**config.mk**
```make
export PLATFORM = asap7
export DESIGN_NAME = v1_peak_detector
export DESIGN_NICKNAME = d
export VERILOG_FILES = /design/src/rtl/package_settings.sv /design/src/rtl/v1_parameters.sv /design/src/rtl/v1_peak_result_buffer.sv /design/src/rtl/v1_peak_detector.sv
export SDC_FILE = /design/constraint.sdc
export NUM_CORES = 1
export LEC_CHECK = 0
export ABC_AREA = 1
export BUFFER_PORTS_ARGS = -buffer_cell BUFx2_ASAP7_75t_R
export CAP_MARGIN = 20
export CORE_AREA = 1 1 14.8 20.5
export CORNER = BC
export DETAILED_ROUTE_END_ITERATION = 8
export DIE_AREA = 0 0 15.8 21.5
export GPL_TIMING_DRIVEN = 1
export PLACE_DENSITY_LB_ADDON = 0.05
export SLEW_MARGIN = 25
export SYNTH_ARGS = -nofsm -noshare
export SYNTH_HDL_FRONTEND = slang
export SYNTH_SLANG_ARGS = --single-unit
```
**constraint.sdc**
```tcl
# times in ps, capacitances in fF
create_clock -name clk -period 220 [get_ports clk]
set_input_delay 22 -clock clk [delete_from_list [all_inputs] [get_ports clk]]
set_output_delay 22 -clock clk [all_outputs]
set_load 3 [all_outputs]
```
**src/rtl/package_settings.sv**
```systemverilog
// rtl/package_settings.sv - project-wide datapath widths
package package_settings;

  localparam int SIZE_FILTER_DATA = 16;

endpackage

```
**src/rtl/v1_parameters.sv**
```systemverilog
// rtl/v1_parameters.sv - Variant 1 peak detector defaults and FSM state type
package v1_parameters;

  import package_settings::*;

  localparam int SIZE_FILTER_DATA_1 = SIZE_FILTER_DATA;
  localparam int THRESHOLD_1        = 200;
  localparam int MIN_WIDTH_1        = 3;
  localparam int HOLDOFF_1          = 8;
  localparam int TS_WIDTH_1         = 32;
  localparam int W_WIDTH_1          = 8;

  typedef enum logic [1:0] {IDLE, ABOVE, HOLDOFF} v1_pd_state_t;

endpackage

```
**src/rtl/v1_peak_result_buffer.sv**
```systemverilog
// rtl/v1_peak_result_buffer.sv - single-entry valid/ready result register
// A new result arriving while the held one is still unread is dropped and counted.
module v1_peak_result_buffer #(
  parameter int DATA_W = 16,
  parameter int TS_W   = 32,
  parameter int W_W    = 8
) (
  input  logic              clk,
  input  logic              reset,
  input  logic              emit,
  input  logic [DATA_W-1:0] emit_amplitude,
  input  logic [TS_W-1:0]   emit_time,
  input  logic [W_W-1:0]    emit_width,
  input  logic              peak_ready,
  output logic              peak_valid,
  output logic [DATA_W-1:0] peak_amplitude,
  output logic [TS_W-1:0]   peak_time,
  output logic [W_W-1:0]    peak_width,
  output logic [15:0]       lost_count
);

  logic transfer;
  logic accept;

  assign transfer = peak_valid && peak_ready;
  assign accept   = emit && (!peak_valid || transfer);

  always_ff @(posedge clk) begin
    if (reset) begin
      peak_valid     <= 1'b0;
      peak_amplitude <= '0;
      peak_time      <= '0;
      peak_width     <= '0;
      lost_count     <= '0;
    end else begin
      if (accept) begin
        peak_valid     <= 1'b1;
        peak_amplitude <= emit_amplitude;
        peak_time      <= emit_time;
        peak_width     <= emit_width;
      end else if (transfer) begin
        peak_valid <= 1'b0;
      end
      if (emit && !accept && lost_count != 16'hFFFF) begin
        lost_count <= lost_count + 16'd1;
      end
    end
  end

endmodule

```
**src/rtl/v1_peak_detector.sv**
```systemverilog
// rtl/v1_peak_detector.sv - threshold pulse finder reporting peak, time and width
// Glitches shorter than MIN_WIDTH are discarded; crossings during holdoff are treated as pile-up.
module v1_peak_detector #(
  parameter int SIZE_FILTER_DATA = v1_parameters::SIZE_FILTER_DATA_1,
  parameter int THRESHOLD        = v1_parameters::THRESHOLD_1,
  parameter int MIN_WIDTH        = v1_parameters::MIN_WIDTH_1,
  parameter int HOLDOFF          = v1_parameters::HOLDOFF_1,
  parameter int TS_WIDTH         = v1_parameters::TS_WIDTH_1,
  parameter int W_WIDTH          = v1_parameters::W_WIDTH_1
) (
  input  logic                        clk,
  input  logic                        reset,
  input  logic [SIZE_FILTER_DATA-1:0] filter_data,
  input  logic                        peak_ready,
  output logic                        peak_valid,
  output logic [SIZE_FILTER_DATA-1:0] peak_amplitude,
  output logic [TS_WIDTH-1:0]         peak_time,
  output logic [W_WIDTH-1:0]          peak_width,
  output logic [15:0]                 lost_count
);

  localparam int HC_W = (HOLDOFF > 1) ? $clog2(HOLDOFF) : 1;
  localparam logic [HC_W-1:0] HOLD_INIT = HC_W'((HOLDOFF > 0) ? HOLDOFF - 1 : 0);
  localparam logic signed [SIZE_FILTER_DATA-1:0] THR = SIZE_FILTER_DATA'(THRESHOLD);
  localparam logic [W_WIDTH-1:0] MIN_W = W_WIDTH'(MIN_WIDTH);
  localparam logic [W_WIDTH-1:0] W_MAX = '1;

  v1_parameters::v1_pd_state_t state, state_next;

  logic signed [SIZE_FILTER_DATA-1:0] s_reg;
  logic                               s_valid;
  logic [TS_WIDTH-1:0]                s_ts;
  logic [TS_WIDTH-1:0]                ts_next;

  logic signed [SIZE_FILTER_DATA-1:0] max_val, max_val_next;
  logic [TS_WIDTH-1:0]                max_ts, max_ts_next;
  logic [W_WIDTH-1:0]                 width, width_next;
  logic [HC_W-1:0]                    hcnt, hcnt_next;
  logic                               qualify;
  logic                               emit;

  // s_valid keeps the reset value of s_reg from being judged as a real sample
  always_ff @(posedge clk) begin
    if (reset) begin
      s_reg   <= '0;
      s_valid <= 1'b0;
      s_ts    <= '0;
      ts_next <= '0;
    end else begin
      s_reg   <= filter_data;
      s_valid <= 1'b1;
      s_ts    <= ts_next;
      ts_next <= ts_next + TS_WIDTH'(1);
    end
  end

  assign qualify = s_valid && (s_reg > THR);

  always_ff @(posedge clk) begin
    if (reset) begin
      state   <= v1_parameters::IDLE;
      max_val <= '0;
      max_ts  <= '0;
      width   <= '0;
      hcnt    <= '0;
    end else begin
      state   <= state_next;
      max_val <= max_val_next;
      max_ts  <= max_ts_next;
      width   <= width_next;
      hcnt    <= hcnt_next;
    end
  end

  always_comb begin
    state_next   = state;
    max_val_next = max_val;
    max_ts_next  = max_ts;
    width_next   = width;
    hcnt_next    = hcnt;
    emit         = 1'b0;
    case (state)
      v1_parameters::IDLE: begin
        if (qualify) begin
          state_next   = v1_parameters::ABOVE;
          max_val_next = s_reg;
          max_ts_next  = s_ts;
          width_next   = W_WIDTH'(1);
        end
      end
      v1_parameters::ABOVE: begin
        if (qualify) begin
          if (width != W_MAX) width_next = width + W_WIDTH'(1);
          // strict compare keeps the timestamp of the first of equal peaks
          if (s_reg > max_val) begin
            max_val_next = s_reg;
            max_ts_next  = s_ts;
          end
        end else if (width >= MIN_W) begin
          emit       = 1'b1;
          hcnt_next  = HOLD_INIT;
          state_next = (HOLDOFF == 0) ? v1_parameters::IDLE : v1_parameters::HOLDOFF;
        end else begin
          state_next = v1_parameters::IDLE;
        end
      end
      v1_parameters::HOLDOFF: begin
        if (qualify) begin
          hcnt_next = HOLD_INIT;
        end else if (hcnt == '0) begin
          state_next = v1_parameters::IDLE;
        end else begin
          hcnt_next = hcnt - HC_W'(1);
        end
      end
      default: state_next = v1_parameters::IDLE;
    endcase
  end

  v1_peak_result_buffer #(
    .DATA_W (SIZE_FILTER_DATA),
    .TS_W   (TS_WIDTH),
    .W_W    (W_WIDTH)
  ) u_result_buffer (
    .clk            (clk),
    .reset          (reset),
    .emit           (emit),
    .emit_amplitude (max_val),
    .emit_time      (max_ts),
    .emit_width     (width),
    .peak_ready     (peak_ready),
    .peak_valid     (peak_valid),
    .peak_amplitude (peak_amplitude),
    .peak_time      (peak_time),
    .peak_width     (peak_width),
    .lost_count     (lost_count)
  );

endmodule

```
**asap7_excerpts/config.mk**
```make
# From asap7/config.mk (excerpt)
# A value set with ?= is a default, which the design's own settings replace.
export DONT_USE_CELLS          = *x1p*_ASAP7* *xp*_ASAP7*
export DONT_USE_CELLS          += SDF* ICG*
export IO_PLACER_H             ?= M4
export IO_PLACER_V             ?= M5
export PLACE_DENSITY ?= 0.60
export MIN_ROUTING_LAYER       ?= M2
export MIN_CLK_ROUTING_LAYER   ?= M4
export MAX_ROUTING_LAYER       ?= M7
```
**asap7_excerpts/tech.lef**
```lef
# From asap7/lef/asap7_tech_1x_201209.lef (excerpt)
LAYER M2
  TYPE ROUTING ;
  DIRECTION HORIZONTAL ;
  WIDTH 0.018 ;
  PITCH 0.045 0.036 ;
END M2
LAYER M3
  TYPE ROUTING ;
  DIRECTION VERTICAL ;
  PITCH 0.036 ;
  WIDTH 0.018 ;
END M3
LAYER M4
  TYPE ROUTING ;
  DIRECTION HORIZONTAL ;
  PITCH 0.048 ;
  WIDTH 0.024 ;
END M4
LAYER M5
  TYPE ROUTING ;
  DIRECTION VERTICAL ;
  PITCH 0.048 ;
  WIDTH 0.024 ;
END M5
LAYER M6
  TYPE ROUTING ;
  DIRECTION HORIZONTAL ;
  PITCH 0.064 ;
  WIDTH 0.032 ;
END M6
LAYER M7
  TYPE ROUTING ;
  DIRECTION VERTICAL ;
  PITCH 0.064 ;
  WIDTH 0.032 ;
  TYPE ROUTING ;
  DIRECTION VERTICAL ;
END M7
# From asap7/lef/asap7sc7p5t_28_R_1x_220121a.lef (excerpt)
SITE asap7sc7p5t
  CLASS CORE ;
  SIZE 0.054 BY 0.270 ;
END asap7sc7p5t
```
**asap7_excerpts/setRC.tcl**
```tcl
# From asap7/setRC.tcl (excerpt)
# Resistance in kohm and capacitance in fF, per um of wire. Final timing uses extracted values instead.
set_layer_rc -layer M2 -resistance 4.62311E-02 -capacitance 1.84542E-01
set_layer_rc -layer M3 -resistance 3.63251E-02 -capacitance 1.53955E-01
set_layer_rc -layer M4 -resistance 2.03083E-02 -capacitance 1.89434E-01
set_layer_rc -layer M5 -resistance 1.93005E-02 -capacitance 1.71593E-01
set_layer_rc -layer M6 -resistance 1.18619E-02 -capacitance 1.76146E-01
set_layer_rc -layer M7 -resistance 1.25311E-02 -capacitance 1.47030E-01
set_wire_rc -signal -resistance 3.23151E-02 -capacitance 1.73323E-01
set_wire_rc -clock -resistance 5.13971E-02 -capacitance 1.44549E-01
```
**asap7_excerpts/cells.lib**
```liberty
/* An excerpt, not the whole library; the values are those that the flow read. It holds, for a
   selection of cell families, the type with the most instances after synthesis (run 1). Some cells
   of the worst setup path after synthesis (run 1) are included. Delay tables are given for some
   arcs of that path, cut to the rows and columns near its slews and loads. All files have the units
   and conditions of the first. Other cells, attributes and tables are omitted. */
/* asap7/lib/NLDM/asap7sc7p5t_AO_RVT_FF_nldm_211120.lib.gz */
library (asap7sc7p5t_AO_RVT_FF_nldm_211120) {
  delay_model : table_lookup;
  capacitive_load_unit (1,ff);
  leakage_power_unit : "1pW";
  time_unit : "1ps";
  voltage_unit : "1V";
  nom_temperature : 0;
  nom_voltage : 0.77;
  operating_conditions (PVT_0P77V_0C) {
    process : 1;
    temperature : 0;
    voltage : 0.77;
  }
  lu_table_template (delay_template_7x7_x1) {
    variable_1 : input_net_transition;
    variable_2 : total_output_net_capacitance;
  }
  cell (AOI21x1_ASAP7_75t_R) {
    area : 0.11664;
    leakage_power () {
      value : 80.7926;
    }
    pin (Y) {
      direction : output;
      function : "(!A1 * !B) + (!A2 * !B)";
      timing () {
        related_pin : "A2";
        timing_sense : negative_unate;
        timing_type : combinational;
        cell_fall (delay_template_7x7_x1) {
          index_1 ("5, 10, 20");
          index_2 ("0.72, 1.44, 2.88");
          values ( \
            "6.04325, 7.53782, 10.4532", \
            "6.92913, 8.51255, 11.4528", \
            "8.257, 10.0469, 13.3079" \
          );
        }
      }
    }
    pin (A1) {
      direction : input;
      capacitance : 1.23979;
      rise_capacitance : 1.22328;
      fall_capacitance : 1.23979;
    }
    pin (A2) {
      direction : input;
      capacitance : 1.08977;
      rise_capacitance : 1.08884;
      fall_capacitance : 1.08977;
    }
    pin (B) {
      direction : input;
      capacitance : 1.24162;
      rise_capacitance : 1.24162;
      fall_capacitance : 1.23913;
    }
  }
}
/* asap7/lib/NLDM/asap7sc7p5t_INVBUF_RVT_FF_nldm_220122.lib.gz */
library (asap7sc7p5t_INVBUF_RVT_FF_nldm_211120) {
  cell (INVx1_ASAP7_75t_R) {
    area : 0.04374;
    leakage_power () {
      value : 32.6162;
    }
    pin (Y) {
      direction : output;
      function : "!A";
    }
    pin (A) {
      direction : input;
      capacitance : 0.683716;
      rise_capacitance : 0.683678;
      fall_capacitance : 0.683716;
    }
  }
}
/* asap7/lib/NLDM/asap7sc7p5t_SIMPLE_RVT_FF_nldm_211120.lib.gz */
library (asap7sc7p5t_SIMPLE_RVT_FF_nldm_250407) {
  lu_table_template (delay_template_7x7) {
    variable_1 : input_net_transition;
    variable_2 : total_output_net_capacitance;
  }
  cell (AND2x2_ASAP7_75t_R) {
    area : 0.08748;
    pin (Y) {
      direction : output;
      function : "(A * B)";
      timing () {
        related_pin : "A";
        timing_sense : positive_unate;
        timing_type : combinational;
        cell_fall (delay_template_7x7) {
          index_1 ("10, 20, 40, 80");
          index_2 ("1.44, 2.88, 5.76, 11.52");
          values ( \
            "16.4898, 18.7461, 22.5859, 29.5735", \
            "19.8157, 22.0731, 25.917, 32.9184", \
            "25.0816, 27.4386, 31.3662, 38.4146", \
            "32.54, 35.0937, 39.1746, 46.3279" \
          );
        }
      }
    }
    pin (A) {
      direction : input;
      capacitance : 0.565527;
      rise_capacitance : 0.565527;
      fall_capacitance : 0.554236;
    }
    pin (B) {
      direction : input;
      capacitance : 0.577011;
      rise_capacitance : 0.576139;
      fall_capacitance : 0.577011;
    }
  }
  cell (NAND2x1_ASAP7_75t_R) {
    area : 0.08748;
    cell_leakage_power : 73.0228;
    leakage_power () {
      value : 73.0228;
    }
    pin (Y) {
      direction : output;
      function : "(!A) + (!B)";
    }
    pin (A) {
      direction : input;
      capacitance : 1.07898;
      rise_capacitance : 1.07898;
      fall_capacitance : 1.04531;
    }
    pin (B) {
      direction : input;
      capacitance : 1.08055;
      rise_capacitance : 1.07894;
      fall_capacitance : 1.08055;
    }
  }
  cell (NAND2x2_ASAP7_75t_R) {
    area : 0.1458;
    pin (Y) {
      direction : output;
      function : "(!A) + (!B)";
      timing () {
        related_pin : "B";
        timing_sense : negative_unate;
        timing_type : combinational;
        cell_rise (delay_template_7x7) {
          index_1 ("10, 20");
          index_2 ("2.88, 5.76");
          values ( \
            "10.0419, 14.0515", \
            "12.9648, 17.418" \
          );
        }
      }
    }
    pin (A) {
      direction : input;
      capacitance : 2.09909;
      rise_capacitance : 2.09909;
      fall_capacitance : 2.03619;
    }
    pin (B) {
      direction : input;
      capacitance : 2.22176;
      rise_capacitance : 2.21795;
      fall_capacitance : 2.22176;
    }
  }
  cell (NOR2x1_ASAP7_75t_R) {
    area : 0.08748;
    cell_leakage_power : 45.8729;
    leakage_power () {
      value : 45.8729;
    }
    pin (Y) {
      direction : output;
      function : "(!A * !B)";
    }
    pin (A) {
      direction : input;
      capacitance : 1.08944;
      rise_capacitance : 1.05275;
      fall_capacitance : 1.08944;
    }
    pin (B) {
      direction : input;
      capacitance : 1.10419;
      rise_capacitance : 1.10419;
      fall_capacitance : 1.10223;
    }
  }
  cell (NOR2x2_ASAP7_75t_R) {
    area : 0.1458;
    pin (Y) {
      direction : output;
      function : "(!A * !B)";
      timing () {
        related_pin : "B";
        timing_sense : negative_unate;
        timing_type : combinational;
        cell_fall (delay_template_7x7) {
          index_1 ("20, 40");
          index_2 ("2.88, 5.76, 11.52");
          values ( \
            "11.553, 15.7468, 22.679", \
            "14.6501, 20.1329, 28.7236" \
          );
        }
      }
    }
    pin (A) {
      direction : input;
      capacitance : 2.10831;
      rise_capacitance : 2.03878;
      fall_capacitance : 2.10831;
    }
    pin (B) {
      direction : input;
      capacitance : 2.22658;
      rise_capacitance : 2.22658;
      fall_capacitance : 2.22236;
    }
  }
}
/* asap7/lib/NLDM/asap7sc7p5t_SEQ_RVT_FF_nldm_220123.lib */
library (asap7sc7p5t_SEQ_RVT_FF_nldm_220123) {
  cell (DFFHQNx1_ASAP7_75t_R) {
    area : 0.2916;
    leakage_power () {
      value : 150.698;
    }
    pin (QN) {
      direction : output;
      function : "IQN";
    }
    pin (CLK) {
      direction : input;
      capacitance : 0.52201;
      rise_capacitance : 0.517449;
      fall_capacitance : 0.52201;
    }
    pin (D) {
      direction : input;
      capacitance : 0.62135;
      rise_capacitance : 0.62135;
      fall_capacitance : 0.619256;
    }
    ff (IQN,IQNN) {
      clocked_on : "CLK";
      next_state : "!D";
    }
  }
}
```
Yosys cells after proc, flatten, opt, wreduce, memory -nomap -nowiden
Index checks and enable logic that the tools add are counted.

Magnitude comparators: 3. Reduce and logical (&&, ||, !) cells: 17. Mux-type cells: 29. $add $sub $neg: 4. Eq/ne operators: 13.

Operators with widths (count): $mux 32 (3); $pmux 32 s2 (1); $mux 16 (3); $add 32x1->32 const B (1); $pmux 16 s2 (1); $mux 8 (3); $add 16x1->16 const B (1); $gt 16x16->1 (1); $gt 16x9->1 const B (1); $ne 16x16->1 const B (1); $ne 2x2->1 const B (8); $pmux 8 s2 (1); $reduce_and 4->1 (4); $mux 3 (4); $mux 2 (5); $add 8x1->8 const B (1); $ge 8x2->1 const B (1); $ne 8x8->1 const B (1); $mux 1 (6); $pmux 2 s3 (1); $pmux 3 s2 (1); $reduce_bool 2->1 (3); $logic_and 1x1->1 (5); $logic_not 3->1 (1); 7 further kinds (8).

Bits in registers: 215. Word-level logic and storage cells: 80.

Longest topological paths before layout
Gate-level depths: netlist (run 1).

Depth in word-level cells: 8. Gate-level depth with buffers: 14. Mapped depth without buffers: 12.

Cells and area by module
A second synthesis (run 1) with hierarchy kept.

Cell total of the unflattened synthesis: 1114. Area total of the unflattened synthesis: 143.059 um^2.

By module, submodules not included: v1_peak_detector (seq. area each 41.407 um^2, times used 1, cells an instance 727, area each 95.470 um^2); v1_peak_result_buffer (seq. area each 21.287 um^2, times used 1, cells an instance 387, area each 47.589 um^2).

Least setup slack after synthesis (run 1)
OpenSTA, ideal clock, no wires.

Kind: reg2reg. Start point: register u_result_buffer.lost_count[0]. End point: register u_result_buffer.lost_count[7]. Data arrival time: 223.4 ps. Period minus slack after synthesis: 238.7 ps. Cell stages (with the launch flop): 13. Setup time: 15.3 ps. Path buffers: 1. Setup slack: -18.7 ps. Path through: DFFHQNx1 > NOR2x1 > AND2x2 > NAND2x2 > NOR2x2 > AND2x4 > AND2x4 > AOI21x1 > NAND2x2 > INVx3 > BUFx6f > AOI21x1 > NOR2x1.

Longest elaborated chain between the ends: 2. Elaborated cells between the ends (all ways): 3. Those cells by class: 1 x add/sub; 1 x eq/ne; 1 x reduce/logical.

Ends and longest elaborated chain: from (decl) (line v1_peak_result_buffer.sv:19) `output logic [15:0] lost_count`; from (signal assigned) (line v1_peak_result_buffer.sv:45) `lost_count <= lost_count + 16'd1;`; branches (longest 2 deep; another with $add 16x1->16).

Parallel ways; which one is timed is not known. A chain may end at the register's enable or synchronous reset.

Worst setup path in the final report (run 1)
Start point: register s_reg[1]. End point: register max_ts[25].

Longest elaborated chain between the ends: 4. Elaborated cells between the ends (all ways): 7. Those cells by class: 2 x order compare; 3 x eq/ne; 2 x reduce/logical.

Ends and longest elaborated chain: from (decl) (line v1_peak_detector.sv:30) `logic signed [SIZE_FILTER_DATA-1:0] s_reg;`; from (signal assigned) (line v1_peak_detector.sv:50) `s_reg <= filter_data;`; $gt 16x9->1 (line v1_peak_detector.sv:57) `assign qualify = s_valid && (s_reg > THR);`; $logic_and 1x1->1 (line v1_peak_detector.sv:57); $ne 2x2->1 (no line); $reduce_and 4->1 (no line) (*); to (signal assigned) (line v1_peak_detector.sv:69) `max_ts <= max_ts_next;`; to (decl) (line v1_peak_detector.sv:36) `logic [TS_WIDTH-1:0] max_ts, max_ts_next;`.

Every way passes the cells marked *; elsewhere a longest branch is shown, timed or not.

Use of the excerpt's cells after synthesis (run 1)
Cells by type: DFFHQNx1 (count 215, area 62.694 um^2); INVx1 (count 215, area 9.404 um^2); AOI21x1 (count 133, area 15.513 um^2); NAND2x1 (count 102, area 8.923 um^2); NOR2x1 (count 95, area 8.311 um^2); AND2x2 (count 33, area 2.887 um^2); NAND2x2 (count 3, area 0.437 um^2); NOR2x2 (count 2, area 0.292 um^2); other types (26) (count 307, area 33.082 um^2); total (count 1105, area 141.543 um^2).

Worst setup path after synthesis (run 1), arc by arc
OpenSTA, ideal clock, no wires.

Kind: reg2reg. Clock arrival at the launching flip-flop: 0.0 ps.

Arc by arc: DFFHQNx1 (pins CLK to QN, edges rise to rise, input slew 0.0 ps, output load 3.02 fF, cell delay 41.4 ps, arrival at the output 41.4 ps); NOR2x1 (pins A to Y, edges rise to fall, input slew 26.7 ps, output load 2.43 fF, cell delay 17.2 ps, arrival at the output 58.7 ps); AND2x2 (pins A to Y, edges fall to fall, input slew 20.2 ps, output load 4.10 fF, cell delay 23.7 ps, arrival at the output 82.4 ps); NAND2x2 (pins B to Y, edges fall to rise, input slew 13.7 ps, output load 4.11 fF, cell delay 12.9 ps, arrival at the output 95.3 ps); NOR2x2 (pins B to Y, edges rise to fall, input slew 22.9 ps, output load 4.71 fF, cell delay 14.8 ps, arrival at the output 110.1 ps); AND2x4 (pins A to Y, edges fall to fall, input slew 20.4 ps, output load 4.29 fF, cell delay 20.5 ps, arrival at the output 130.6 ps); AND2x4 (pins A to Y, edges fall to fall, input slew 9.0 ps, output load 4.04 fF, cell delay 16.5 ps, arrival at the output 147.1 ps); AOI21x1 (pins A2 to Y, edges fall to rise, input slew 8.5 ps, output load 2.87 fF, cell delay 14.0 ps, arrival at the output 161.1 ps); NAND2x2 (pins B to Y, edges rise to fall, input slew 22.5 ps, output load 5.70 fF, cell delay 14.3 ps, arrival at the output 175.4 ps); INVx3 (pins A to Y, edges fall to rise, input slew 19.1 ps, output load 5.67 fF, cell delay 12.6 ps, arrival at the output 188.1 ps); BUFx6f (pins A to Y, edges rise to rise, input slew 15.8 ps, output load 10.86 fF, cell delay 18.5 ps, arrival at the output 206.6 ps); AOI21x1 (pins A2 to Y, edges rise to fall, input slew 14.4 ps, output load 1.09 fF, cell delay 8.4 ps, arrival at the output 215.0 ps); NOR2x1 (pins A to Y, edges fall to rise, input slew 14.1 ps, output load 0.62 fF, cell delay 8.5 ps, arrival at the output 223.4 ps).

Data arrival time: 223.4 ps. Required time: 204.7 ps. Setup slack: -18.7 ps.

==> results of run 1 <==
==> final cells by class <==
type / count / area [um^2]
repair inverters: 1 / 0.0729
clock buffers: 43 / 6.44
clock inverters: 1 / 0.102
multi-input cells: 621 / 67.1
flip-flops and latches: 215 / 62.7
well taps: 142 / 4.14
fillers: 1411 / 85.2
inverters: 218 / 9.71
repair buffers: 302 / 28.6
==> kinds of logic after synthesis <==
family | after synthesis | synth area share [%]
AOI/OAI and AO/OA | 298 | 23.3
and+or+nand+nor | 296 | 19.5
buffers and inverters | 272 | 10.2
DFF | 215 | 44.3
xor gates and xnor gates | 19 | 2.15
adders and majority gates | 5 | 0.464
==> stage by stage <==
stage / power, mW / util, % / hold WS [ps] / worst slack, ps
global placement: 1.90 / 60.7 / 35.9 / -8.44
detailed placement: 1.90 / 60.7 / 35.9 / -9.18
global route: 3.25 / 67.7 / 5.46 / -21.6
CTS: 3.18 / 65.8 / 5.47 / -9.24
finish: 3.18 / 67.7 / 7.74 / -12.5
floorplan: 1.84 / - / 24.2 / -16.3
==> worst max-delay path: stages, from the launching register on <==
cell and delay (ps):
DFFHQNx1 41, BUFx3 18, XNOR2x2 21, AND3x1 18, NAND2x1 8, NOR2x1 9, AOI21x1 8, NAND2x1 12
INVx1 10, AOI21x1 13, BUFx6f 20, BUFx12f 18, NAND2x1 8, AOI21x1 8
==> layout by cell type (no fill, tap or decap), types with 14 or more instances in the layout <==
| cell type | instances |
|---|---|
| BUFx12f | 14 |
| BUFx3 | 94 |
| AND3x1 | 27 |
| OA21x2 | 77 |
| NAND2x2 | 34 |
| NAND2x1 | 71 |
| OAI21x1 | 62 |
| DFFHQNx1 | 215 |
| AO21x1 | 24 |
| AOI21x1 | 133 |
| BUFx2 | 167 |
| BUFx8 | 21 |
| BUFx6f | 25 |
| INVx1 | 211 |
| NOR2x1 | 92 |
| XOR2x2 | 17 |
| AND2x2 | 30 |
==> worst min path at each step <==
| stage | start | endpoint | slack [ps] | cells past startpoint |
|---|---|---|---|---|
| finish | peak_ready | u_result_buffer.peak_valid$_SDFFE_PP0P_ | 8 | 6 |
| global route | filter_data[6] | s_reg[6]$_SDFF_PP0_ | 5 | 6 |
| CTS | peak_ready | u_result_buffer.peak_valid$_SDFFE_PP0P_ | 5 | 6 |
| detailed placement | filter_data[8] | s_reg[8]$_SDFF_PP0_ | 36 | 2 |
| global placement | filter_data[10] | s_reg[10]$_SDFF_PP0_ | 36 | 2 |
| floorplan | filter_data[0] | s_reg[0]$_SDFF_PP0_ | 24 | 1 |
==> where the power goes <==
group / leakage [nW] / internal, mW / total [mW] / switching, mW
clock: 5.51 / 0.726 / 1.26 / 0.536
combinational: 82.3 / 0.182 / 0.403 / 0.220
sequential: 35.3 / 1.50 / 1.51 / 0.0149
==> layer usage <==
layer	GRT usage, %	part of all wire (%)	up-vias
M1	-	-	3994
M2	19.5	38	4955
M3	20.1	52	276
M4	2.08	6.4	77
M5	2.38	2.9	0
M6	0	0	0
M7	0	0	-
==> what timing repair did <==
item	in CTS	in global routing
setup endpoints to repair	74	119
resized for setup	27	46
setup buffers	2	17
endpoints found under the hold margin	34	0
cloned	2	14
hold buffers	70	0
pin swaps	3	54
==> results.py, run 1 <==
metrics = {
    "status": {
        "status": "finished, violations left",
        "violations": "negative setup slack",
    },
    "timing": {
        "fmaxAchievable_ghz": 4.30,
        "rsz0062_at_grt": "true",
        "setup_viol": 110,
        "min_period_ps": 233,
        "finalMaxSlewViolations": 0,
        "finalWorstSetupSlack_ps": -12.5,
        "clock_skew_ps": 5.99,
        "slew_headroom_pct": 71.3,
        "tightest_slew_ps": 91.8,
        "setup_tns_ps": -799,
        "period_share_pct": 106,
        "hold_viol_final": 0,
    },
    "floorplanning": {
        "dieArea_um2": 340,
        "die_y_um": 21.5,
        "die_w_um": 15.8,
        "coreArea_um2": 264,
        "rows": 71,
        "start_util_pct": 53.6,
        "io_pins": 92,
    },
    "routing": {
        "route.m4.wl_um": 165,
        "antenna_left": 0,
        "wl_um": 2600,
        "wl_m3_um": 1360,
        "routedWlPerCell_um": 1.68,
        "wl_m2_um": 991,
        "drtIter0Drc": 99,
        "drt_pre_antenna_iters": 4,
        "drc": 0,
        "vias": 9302,
        "detail_route.vias_per_cell": 6.03,
    },
    "placement": {
        "dpl_cell_area_um2": 160,
        "dp.cells": 1394,
        "io_buffers": 91,
        "routabilityCongestion": 0.571,
        "hpwl_um": 1710,
    },
    "finish": {
        "antennaDiodeCount": 0,
        "layout-drive-gt1-share_pct": 38.3,
        "design_area_um2": 179,
        "instances_no_fill": 1543,
        "final_net_count": 1402,
        "area_delta_synth_final_pct": 26.3,
    },
    "clocking": {
        "clock_latency_ps": 73,
        "cts_tree": "built",
        "cts-root-buf": "BUFx4",
        "clk_pin_slew_ps": 12,
        "clock_sinks": 215,
        "cts_max_path_buffers": 3,
        "htreeDepth": 1,
        "cts_inserted_buffers": 24,
    },
    "synth": {
        "async_flop_share_pct": 0,
        "yosys.area.top_type": "DFFHQNx1",
        "syn_inst": 1105,
        "synthFlopType": "DFFHQNx1",
        "synth_cell_type_count": 34,
        "synth_top_area_share_pct": 44.3,
        "synthTopCellsByArea": "DFFHQNx1, AOI21x1, INVx1, NAND2x1, NOR2x1",
        "yosys_warnings": 1,
        "yosysSeqAreaShare_pct": 44.3,
        "synth_nets": 1124,
        "synth-seq-cells": 215,
        "synth.avg_cell_area_um2": 0.128,
        "synth_common_cells": "DFFHQNx1, INVx1, AOI21x1, NAND2x1, NOR2x1",
        "synthesis.area_um2": 142,
    },
    "worst_setup_path": {
        "crit_path_max_fanout": 8,
        "startpoint": "s_reg[1]$_SDFF_PP0_",
        "r2r-end": "max_ts[25]$_SDFFE_PP0P_",
        "r2r_setup_slack_ps": -13,
        "cp.arrival_ps": 292,
        "critical_path.endpoint_type": "register",
        "crit_required_ps": 279,
        "r2r_cells": 13,
        "cp-endpoint": "max_ts[25]$_SDFFE_PP0P_",
        "start_kind": "register",
        "reg2reg_from": "s_reg[1]$_SDFF_PP0_",
        "path_class": "reg -> reg",
    },
    "run": {
        "maxCapViolations": 0,
    },
    "power_and_ir_drop": {
        "vdd_drop_max_v": 0.00497,
        "power.leakage_nw": 123,
        "powerDensity_nw_per_um2": 17800,
    },
    "global_routing": {
        "grt_pass1_wl_um": 4140,
        "grt_use_total_pct": 9.12,
        "grt_start_max_net_pins": 49,
        "grt_pass1_vias": 9108,
        "overflow": 0,
    },
    "worst_hold_path": {
        "hold_class": "in -> reg",
    },
}
Note: power is estimated with default switching activity, not from simulation.
==> run 2: changes to the inputs <==
- CORE_AREA: 1 1 14.8 20.5 -> 1 1 14.9 20.6
- DIE_AREA: 0 0 15.8 21.5 -> 0 0 15.9 21.6
- SLEW_MARGIN: 25 -> default
- SYNTH_HIERARCHICAL: default -> 1
- SYNTH_MINIMUM_KEEP_SIZE: default -> 0
- clock period: 220 -> 210 ps (I/O delays scaled with it)
==> run 2 against run 1 <==
Effect of this change: the flow still finishes with violations (negative setup slack); wire length fell by 8.9%; clock-buffer cell count fell by 1; area after synthesis rose by 1.1%; total power rose by 13%; synthesized cell count rose by 0.81%; clock power rose by 3%; critical path type unchanged; largest cell class unchanged.
==> results.py, run 2 <==
metrics = {
    "power_and_ir_drop": {
        "powerDensity_nw_per_um2": 19900,
        "power.leakage_nw": 126,
        "vdd_drop_max_v": 0.00568,
    },
    "synth": {
        "synth_compound_area_share_pct": 15.9,
        "syn_inst": 1114,
        "synth_top_area_share_pct": 43.8,
        "yosys_warnings": 33,
        "synth-xor-area-share_pct": 2.69,
        "yosysMostFrequentCell": "DFFHQNx1",
        "synth_comb_area_leader": "simple AND/OR/NAND/NOR gates",
        "synth_cell_type_count": 32,
        "synth.avg_cell_area_um2": 0.128,
        "synth_nets": 1133,
        "synthesis.area_um2": 143,
        "async_flop_share_pct": 0,
        "yosysSeqAreaShare_pct": 43.8,
        "yosys.area_share.adder_pct": 0,
        "synth_common_cells": "DFFHQNx1, INVx1, NOR2x1, NAND2x1, AND2x2",
        "yosys.area.top_type": "DFFHQNx1",
        "synth-simple-area-share_pct": 28.7,
        "synthFlopType": "DFFHQNx1",
        "synthTopCellsByArea": "DFFHQNx1, NOR2x1, NAND2x1, OAI21x1, INVx1",
        "synth-seq-cells": 215,
    },
    "finish": {
        "antennaDiodeCount": 0,
        "final_common_cell": "DFFHQNx1",
        "layout-drive-gt1-share_pct": 43.5,
        "design_area_um2": 180,
        "final_net_count": 1404,
        "area_delta_synth_final_pct": 26.1,
        "final_cell_mix": "DFFHQNx1, BUFx2, INVx1, NOR2x1, BUFx3",
    },
    "timing": {
        "clock_skew_ps": 5.67,
        "tightest_slew_ps": 129,
        "hold_viol_final": 0,
        "finalWorstSetupSlack_ps": -18.9,
        "period_share_pct": 109,
        "rsz0062_at_grt": "true",
        "finalMaxSlewViolations": 0,
        "setup_viol": 119,
        "fmaxAchievable_ghz": 4.37,
        "slew_headroom_pct": 59.6,
        "min_period_ps": 229,
    },
    "worst_setup_path": {
        "crit_required_ps": 266,
        "r2r_cells": 11,
        "critical_path.endpoint_type": "register",
        "crit_path_max_fanout": 5,
        "critPathSlowestCell": "DFFHQNx2",
        "cp_cell_sequence": "AND4x1 > NAND2x1 > OAI21x1 > NAND2x1 > INVx2 > NAND2x2 > BUFx3 > AOI21x1 > BUFx6f > OAI21x1 > AOI21x1",
        "start_kind": "register",
        "cp.arrival_ps": 285,
        "path_class": "reg -> reg",
        "cpPeakStageDelay_ps": 47,
    },
    "clocking": {
        "clock_latency_ps": 72,
        "clock_sinks": 215,
        "cts-root-buf": "BUFx4",
        "cts_max_path_buffers": 3,
        "cts_inserted_buffers": 24,
        "htreeDepth": 1,
        "clk_pin_slew_ps": 12,
        "cts_tree": "built",
    },
    "status": {
        "status": "finished, violations left",
        "violations": "negative setup slack",
    },
    "floorplanning": {
        "dieArea_um2": 343,
        "io_pins": 92,
        "rows": 72,
        "coreArea_um2": 269,
        "start_util_pct": 53.2,
        "die_w_um": 15.9,
        "die_y_um": 21.6,
    },
    "routing": {
        "drtIter0Drc": 107,
        "drc": 0,
        "vias": 8944,
        "antenna_left": 0,
        "drt_pre_antenna_iters": 4,
        "routedWlPerCell_um": 1.53,
        "wl_um": 2370,
        "detail_route.vias_per_cell": 5.79,
    },
    "placement": {
        "io_buffers": 91,
        "hpwl_um": 1710,
        "pre_cts_slack_ps": -25.9,
        "routabilityCongestion": 0.552,
        "dpl_cell_area_um2": 162,
    },
    "global_routing": {
        "overflow": 0,
        "grt_pass1_wl_um": 3930,
        "grt_pass1_vias": 8881,
        "grt_use_total_pct": 8.54,
        "grt_start_max_net_pins": 46,
    },
    "worst_hold_path": {
        "hold_depth": 4,
        "hold_class": "in -> reg",
    },
    "run": {
        "maxCapViolations": 0,
    },
}
## run 2: cell types whose count changed in the layout (fill, tap and decap cells not counted), moves of 10 or more
cell | previous run | this run
AND2x2 | 30 | 73
INVx1 | 211 | 165
NAND2x1 | 71 | 86
OA211x2 | 1 | 57
NAND2x2 | 34 | 48
OA21x2 | 77 | 14
XNOR2x2 | 2 | 12
NOR2x1 | 92 | 158
NOR2x2 | 5 | 18
AOI21x1 | 133 | 35
## run 2: timing repair
action                     in CTS  in global routing
gates resized for setup        39                 51
gates cloned                    7                  2
setup buffers                   4                  7
pin swaps                      17                 62
hold endpoints to repair       52                  0
setup endpoints to repair     119                128
hold buffers                   69                  0
## run 2: cells by family after synthesis
family,count (synthesis)
and+or+nand+nor,444
buffers and inverters,228
DFF,215
AOI/OAI and AO/OA,203
xor gates and xnor gates,24
## run 2: worst paths after layout
| kind | start | end | slack, ps |
|---|---|---|---|
| hold / removal | reset | ts_next[26]$_SDFF_PP0_ | 5 |
| setup reg to reg | s_reg[13]$_SDFF_PP0_ | u_result_buffer/lost_count[14]$_SDFFE_PP0P_ | -19 |
| hold reg to reg | ts_next[29]$_SDFF_PP0_ | s_ts[29]$_SDFF_PP0_ | 36 |
| setup / recovery | s_reg[13]$_SDFF_PP0_ | u_result_buffer/lost_count[14]$_SDFFE_PP0P_ | -19 |
## run 2: area by class of cell
cell class,instances,area [um^2]
sequential,215,62.8
clock buffer,42,6.40
fill,1468,88.4
tap,144,4.20
inverter,178,8.00
timing repair buffer,295,28.2
multi-input combinational,671,70.8
## run 2: routing by layer
| layer | GRT usage [%] | routed length, um | up-vias |
|---|---|---|---|
| M6 | 0 | 0 | 0 |
| M5 | 2.11 | 82 | 0 |
| M4 | 1.77 | 115 | 80 |
| M3 | 19.2 | 1250 | 211 |
| M2 | 18.1 | 914 | 4676 |
| M1 | - | - | 3977 |
| M7 | 0 | 0 | - |
## run 2: report_power, final
part           switching [mW]  internal (mW)  leakage (nW)  total (mW)
clock network           0.535          0.761          5.44        1.30
registers              0.0348           1.63          35.4        1.66
logic                   0.306          0.327          85.3       0.633
## run 2: stage by stage
step / cells / total power [mW] / hold WS, ps / util [%] / setup TNS, ps
global placement: 1416 / 2.28 / 34.8 / 60.4 / -1996
finish: 1545 / 3.59 / 5.02 / 67.1 / -1558
floorplan: 1114 / 2.19 / 23.2 / - / -759
CTS: 1538 / 3.59 / 1.23 / 65.9 / -1647
detailed placement: 1416 / 2.28 / 34.9 / 60.4 / -2155
global route: 1545 / 3.69 / 1.59 / 67.1 / -2596
## run 2: worst max-delay path: cells and delay by family, from the launching register on
family	cells	cell delay, ps
flops	1	47
compound gates	4	52
simple gates	4	61
buf+inv	3	49
==> run 3: changes to the inputs <==
- CAP_MARGIN: 20 -> 10
- CORE_AREA: 1 1 14.9 20.6 -> 1 1 12.7 24.4
- DIE_AREA: 0 0 15.9 21.6 -> 0 0 13.7 25.4
==> run 3 against run 2 <==
Effect of this change: the flow still finishes with violations (negative setup slack); register-to-register slack worse by 6 ps; non-clock buffer count up 2; via count up 1.1%; clock-buffer cell count down 25; clock power down 16%; sequential power about the same; maximum frequency down 2.5%; first-iteration DRC count down 46%; combinational power up 5.4%; setup slack worse by 5.8 ps; flip-flop and latch count unchanged; critical path type unchanged; largest cell class unchanged.
==> results.py, run 3 (synthesis results as in run 2) <==
metrics = {
    "timing": {
        "finalWorstSetupSlack_ps": -24.7,
        "tightest_slew_ps": 118,
        "slew_headroom_pct": 63.1,
        "period_share_pct": 112,
        "setup_viol": 120,
        "min_period_ps": 235,
        "setup_tns_ps": -2246,
        "rsz0062_at_grt": "true",
        "hold_viol_final": 0,
        "clock_skew_ps": 7.18,
        "fmaxAchievable_ghz": 4.26,
        "finalMaxSlewViolations": 0,
    },
    "clocking": {
        "cts_tree": "built",
        "clock_sinks": 215,
        "clk_pin_slew_ps": 21,
        "cts_max_path_buffers": 3,
        "clock_latency_ps": 63,
        "cts_inserted_buffers": 12,
        "htreeDepth": 1,
        "cts-root-buf": "BUFx8",
    },
    "global_routing": {
        "grt_pass1_vias": 9030,
        "grt_pass1_wl_um": 4070,
        "grt_use_total_pct": 8.73,
        "overflow": 0,
        "grt_start_max_net_pins": 67,
    },
    "finish": {
        "layout-drive-gt1-share_pct": 42.7,
        "num-fill-cells": 1430,
        "final_net_count": 1394,
        "antennaDiodeCount": 0,
        "final_cell_mix": "DFFHQNx1, INVx1, NOR2x1, BUFx2, BUFx3",
        "postLayoutCoreUtil_pct": 66.7,
        "final_common_cell": "DFFHQNx1",
        "instances_no_fill": 1553,
        "area_delta_synth_final_pct": 26.3,
    },
    "power_and_ir_drop": {
        "p_int_mw": 2.52,
        "comb_power_share_pct": 19.5,
        "seq_power_share_pct": 48.6,
        "switchingPower_uw": 896,
        "vdd_drop_max_v": 0.00722,
        "switching_share_pct": 26.2,
        "powerDensity_nw_per_um2": 18900,
        "finalPower_mw": 3.41,
        "power.leakage_nw": 127,
        "power_frac_clock_pct": 31.8,
    },
    "worst_hold_path": {
        "hold_class": "in -> reg",
        "min_to": "s_reg[13]$_SDFF_PP0_",
        "hold_start": "filter_data[13]",
        "hold_depth": 5,
    },
    "placement": {
        "routabilityCongestion": 0.519,
        "dp.cells": 1442,
        "io_buffers": 91,
        "hpwl_um": 1710,
    },
    "worst_setup_path": {
        "crit_required_ps": 264,
        "reg2reg_from": "s_reg[11]$_SDFF_PP0_",
        "r2r_setup_slack_ps": -25,
        "crit_path_max_fanout": 9,
        "start_kind": "register",
        "r2r_cells": 10,
        "r2r-end": "u_result_buffer/peak_width[4]$_SDFFE_PP0P_",
        "path_class": "reg -> reg",
        "cp.arrival_ps": 288,
        "critical_path.endpoint_type": "register",
    },
    "routing": {
        "vias": 9040,
        "wl_m2_um": 888,
        "antenna_left": 0,
        "wl_um": 2470,
        "wl_m3_um": 1420,
        "drc": 0,
        "drtIter0Drc": 58,
        "routedWlPerCell_um": 1.59,
        "detail_route.vias_per_cell": 5.82,
        "drt_pre_antenna_iters": 4,
        "route.m4.wl_um": 96,
    },
    "floorplanning": {
        "coreArea_um2": 271,
        "dieArea_um2": 348,
        "io_pins": 92,
        "rows": 86,
        "die_w_um": 13.7,
        "die_y_um": 25.4,
        "start_util_pct": 52.8,
    },
    "status": {
        "status": "finished, violations left",
        "violations": "negative setup slack",
    },
    "run": {
        "maxCapViolations": 0,
    },
}
==> run 3: per-stage QoR <==
step                      setup WS, ps  hold slack, ps  instance area [um^2]
after detailed placement         -26.0            34.9                   162
after global routing             -27.5            3.22                   181
final                            -24.7            3.07                   181
after floorplan                  -20.3            23.2                   145
after CTS                        -17.8            3.11                   177
after global placement           -25.8            34.9                   162
==> run 3: cell type report <==
| cell class | count | area (um^2) | area share, % |
|---|---|---|---|
| Clock buffer | 17 | 4.11 | 2.28 |
| Multi-Input combinational cell | 671 | 72.0 | 39.9 |
| Tap cell | 172 | 5.02 | 2.78 |
| Sequential cell | 215 | 62.7 | 34.7 |
| Timing Repair Buffer | 297 | 28.3 | 15.6 |
| Inverter | 178 | 8.02 | 4.44 |
| Clock inverter | 3 | 0.496 | 0.274 |
==> run 3: how the worst max path moves through the flow <==
stage / startpoint / end / slack (ps)
after CTS: s_reg[6]$_SDFF_PP0_ / max_val[12]$_SDFFE_PP0P_ / -18
after global routing: s_reg[11]$_SDFF_PP0_ / u_result_buffer/peak_time[12]$_SDFFE_PP0P_ / -27
final: s_reg[11]$_SDFF_PP0_ / u_result_buffer/peak_width[4]$_SDFFE_PP0P_ / -25
after global placement: s_reg[3]$_SDFF_PP0_ / u_result_buffer/peak_width[3]$_SDFFE_PP0P_ / -26
after detailed placement: s_reg[13]$_SDFF_PP0_ / u_result_buffer/peak_width[4]$_SDFFE_PP0P_ / -26
after floorplan: s_reg[12]$_SDFF_PP0_ / max_val[9]$_SDFFE_PP0P_ / -20
==> run 3: critical path: stages, from the launching register on <==
cell      delay [ps]
DFFHQNx2          49
AND4x1            27
NAND2x1            9
OAI21x1           19
NAND2x1           12
INVx2             14
NAND2x2           12
BUFx12f           16
BUFx12f           22
NAND2x2            8
OA211x2           20
==> run 3: metal layers <==
layer  vias up  share of wire, %  global-route usage (%)
M1        3947                 -                       -
M2        4819                36                    16.9
M3         214                57                    21.3
M4          60               3.9                    1.31
M5           0               2.7                    2.08
M6           0                 0                       0
M7           -                 0                       0
==> run 3: repair_timing <==
item,4_1_cts,5_1_grt
hold endpoints to repair,26,0
setup buffers,11,15
cloned,10,3
gates resized for setup,79,46
hold buffers,52,0
endpoints found under the setup margin,126,127
pin swaps,44,50
==> run 3: power groups by stage <==
stage | clock, mW | sequential, mW | combinational [mW]
6_report | 1.09 | 1.66 | 0.667
2_1_floorplan | 0 | 1.71 | 0.473
3_5_place_dp | 0 | 1.71 | 0.569
4_1_cts | 1.10 | 1.66 | 0.632
3_3_place_gp | 0 | 1.71 | 0.566
5_1_grt | 1.14 | 1.66 | 0.696
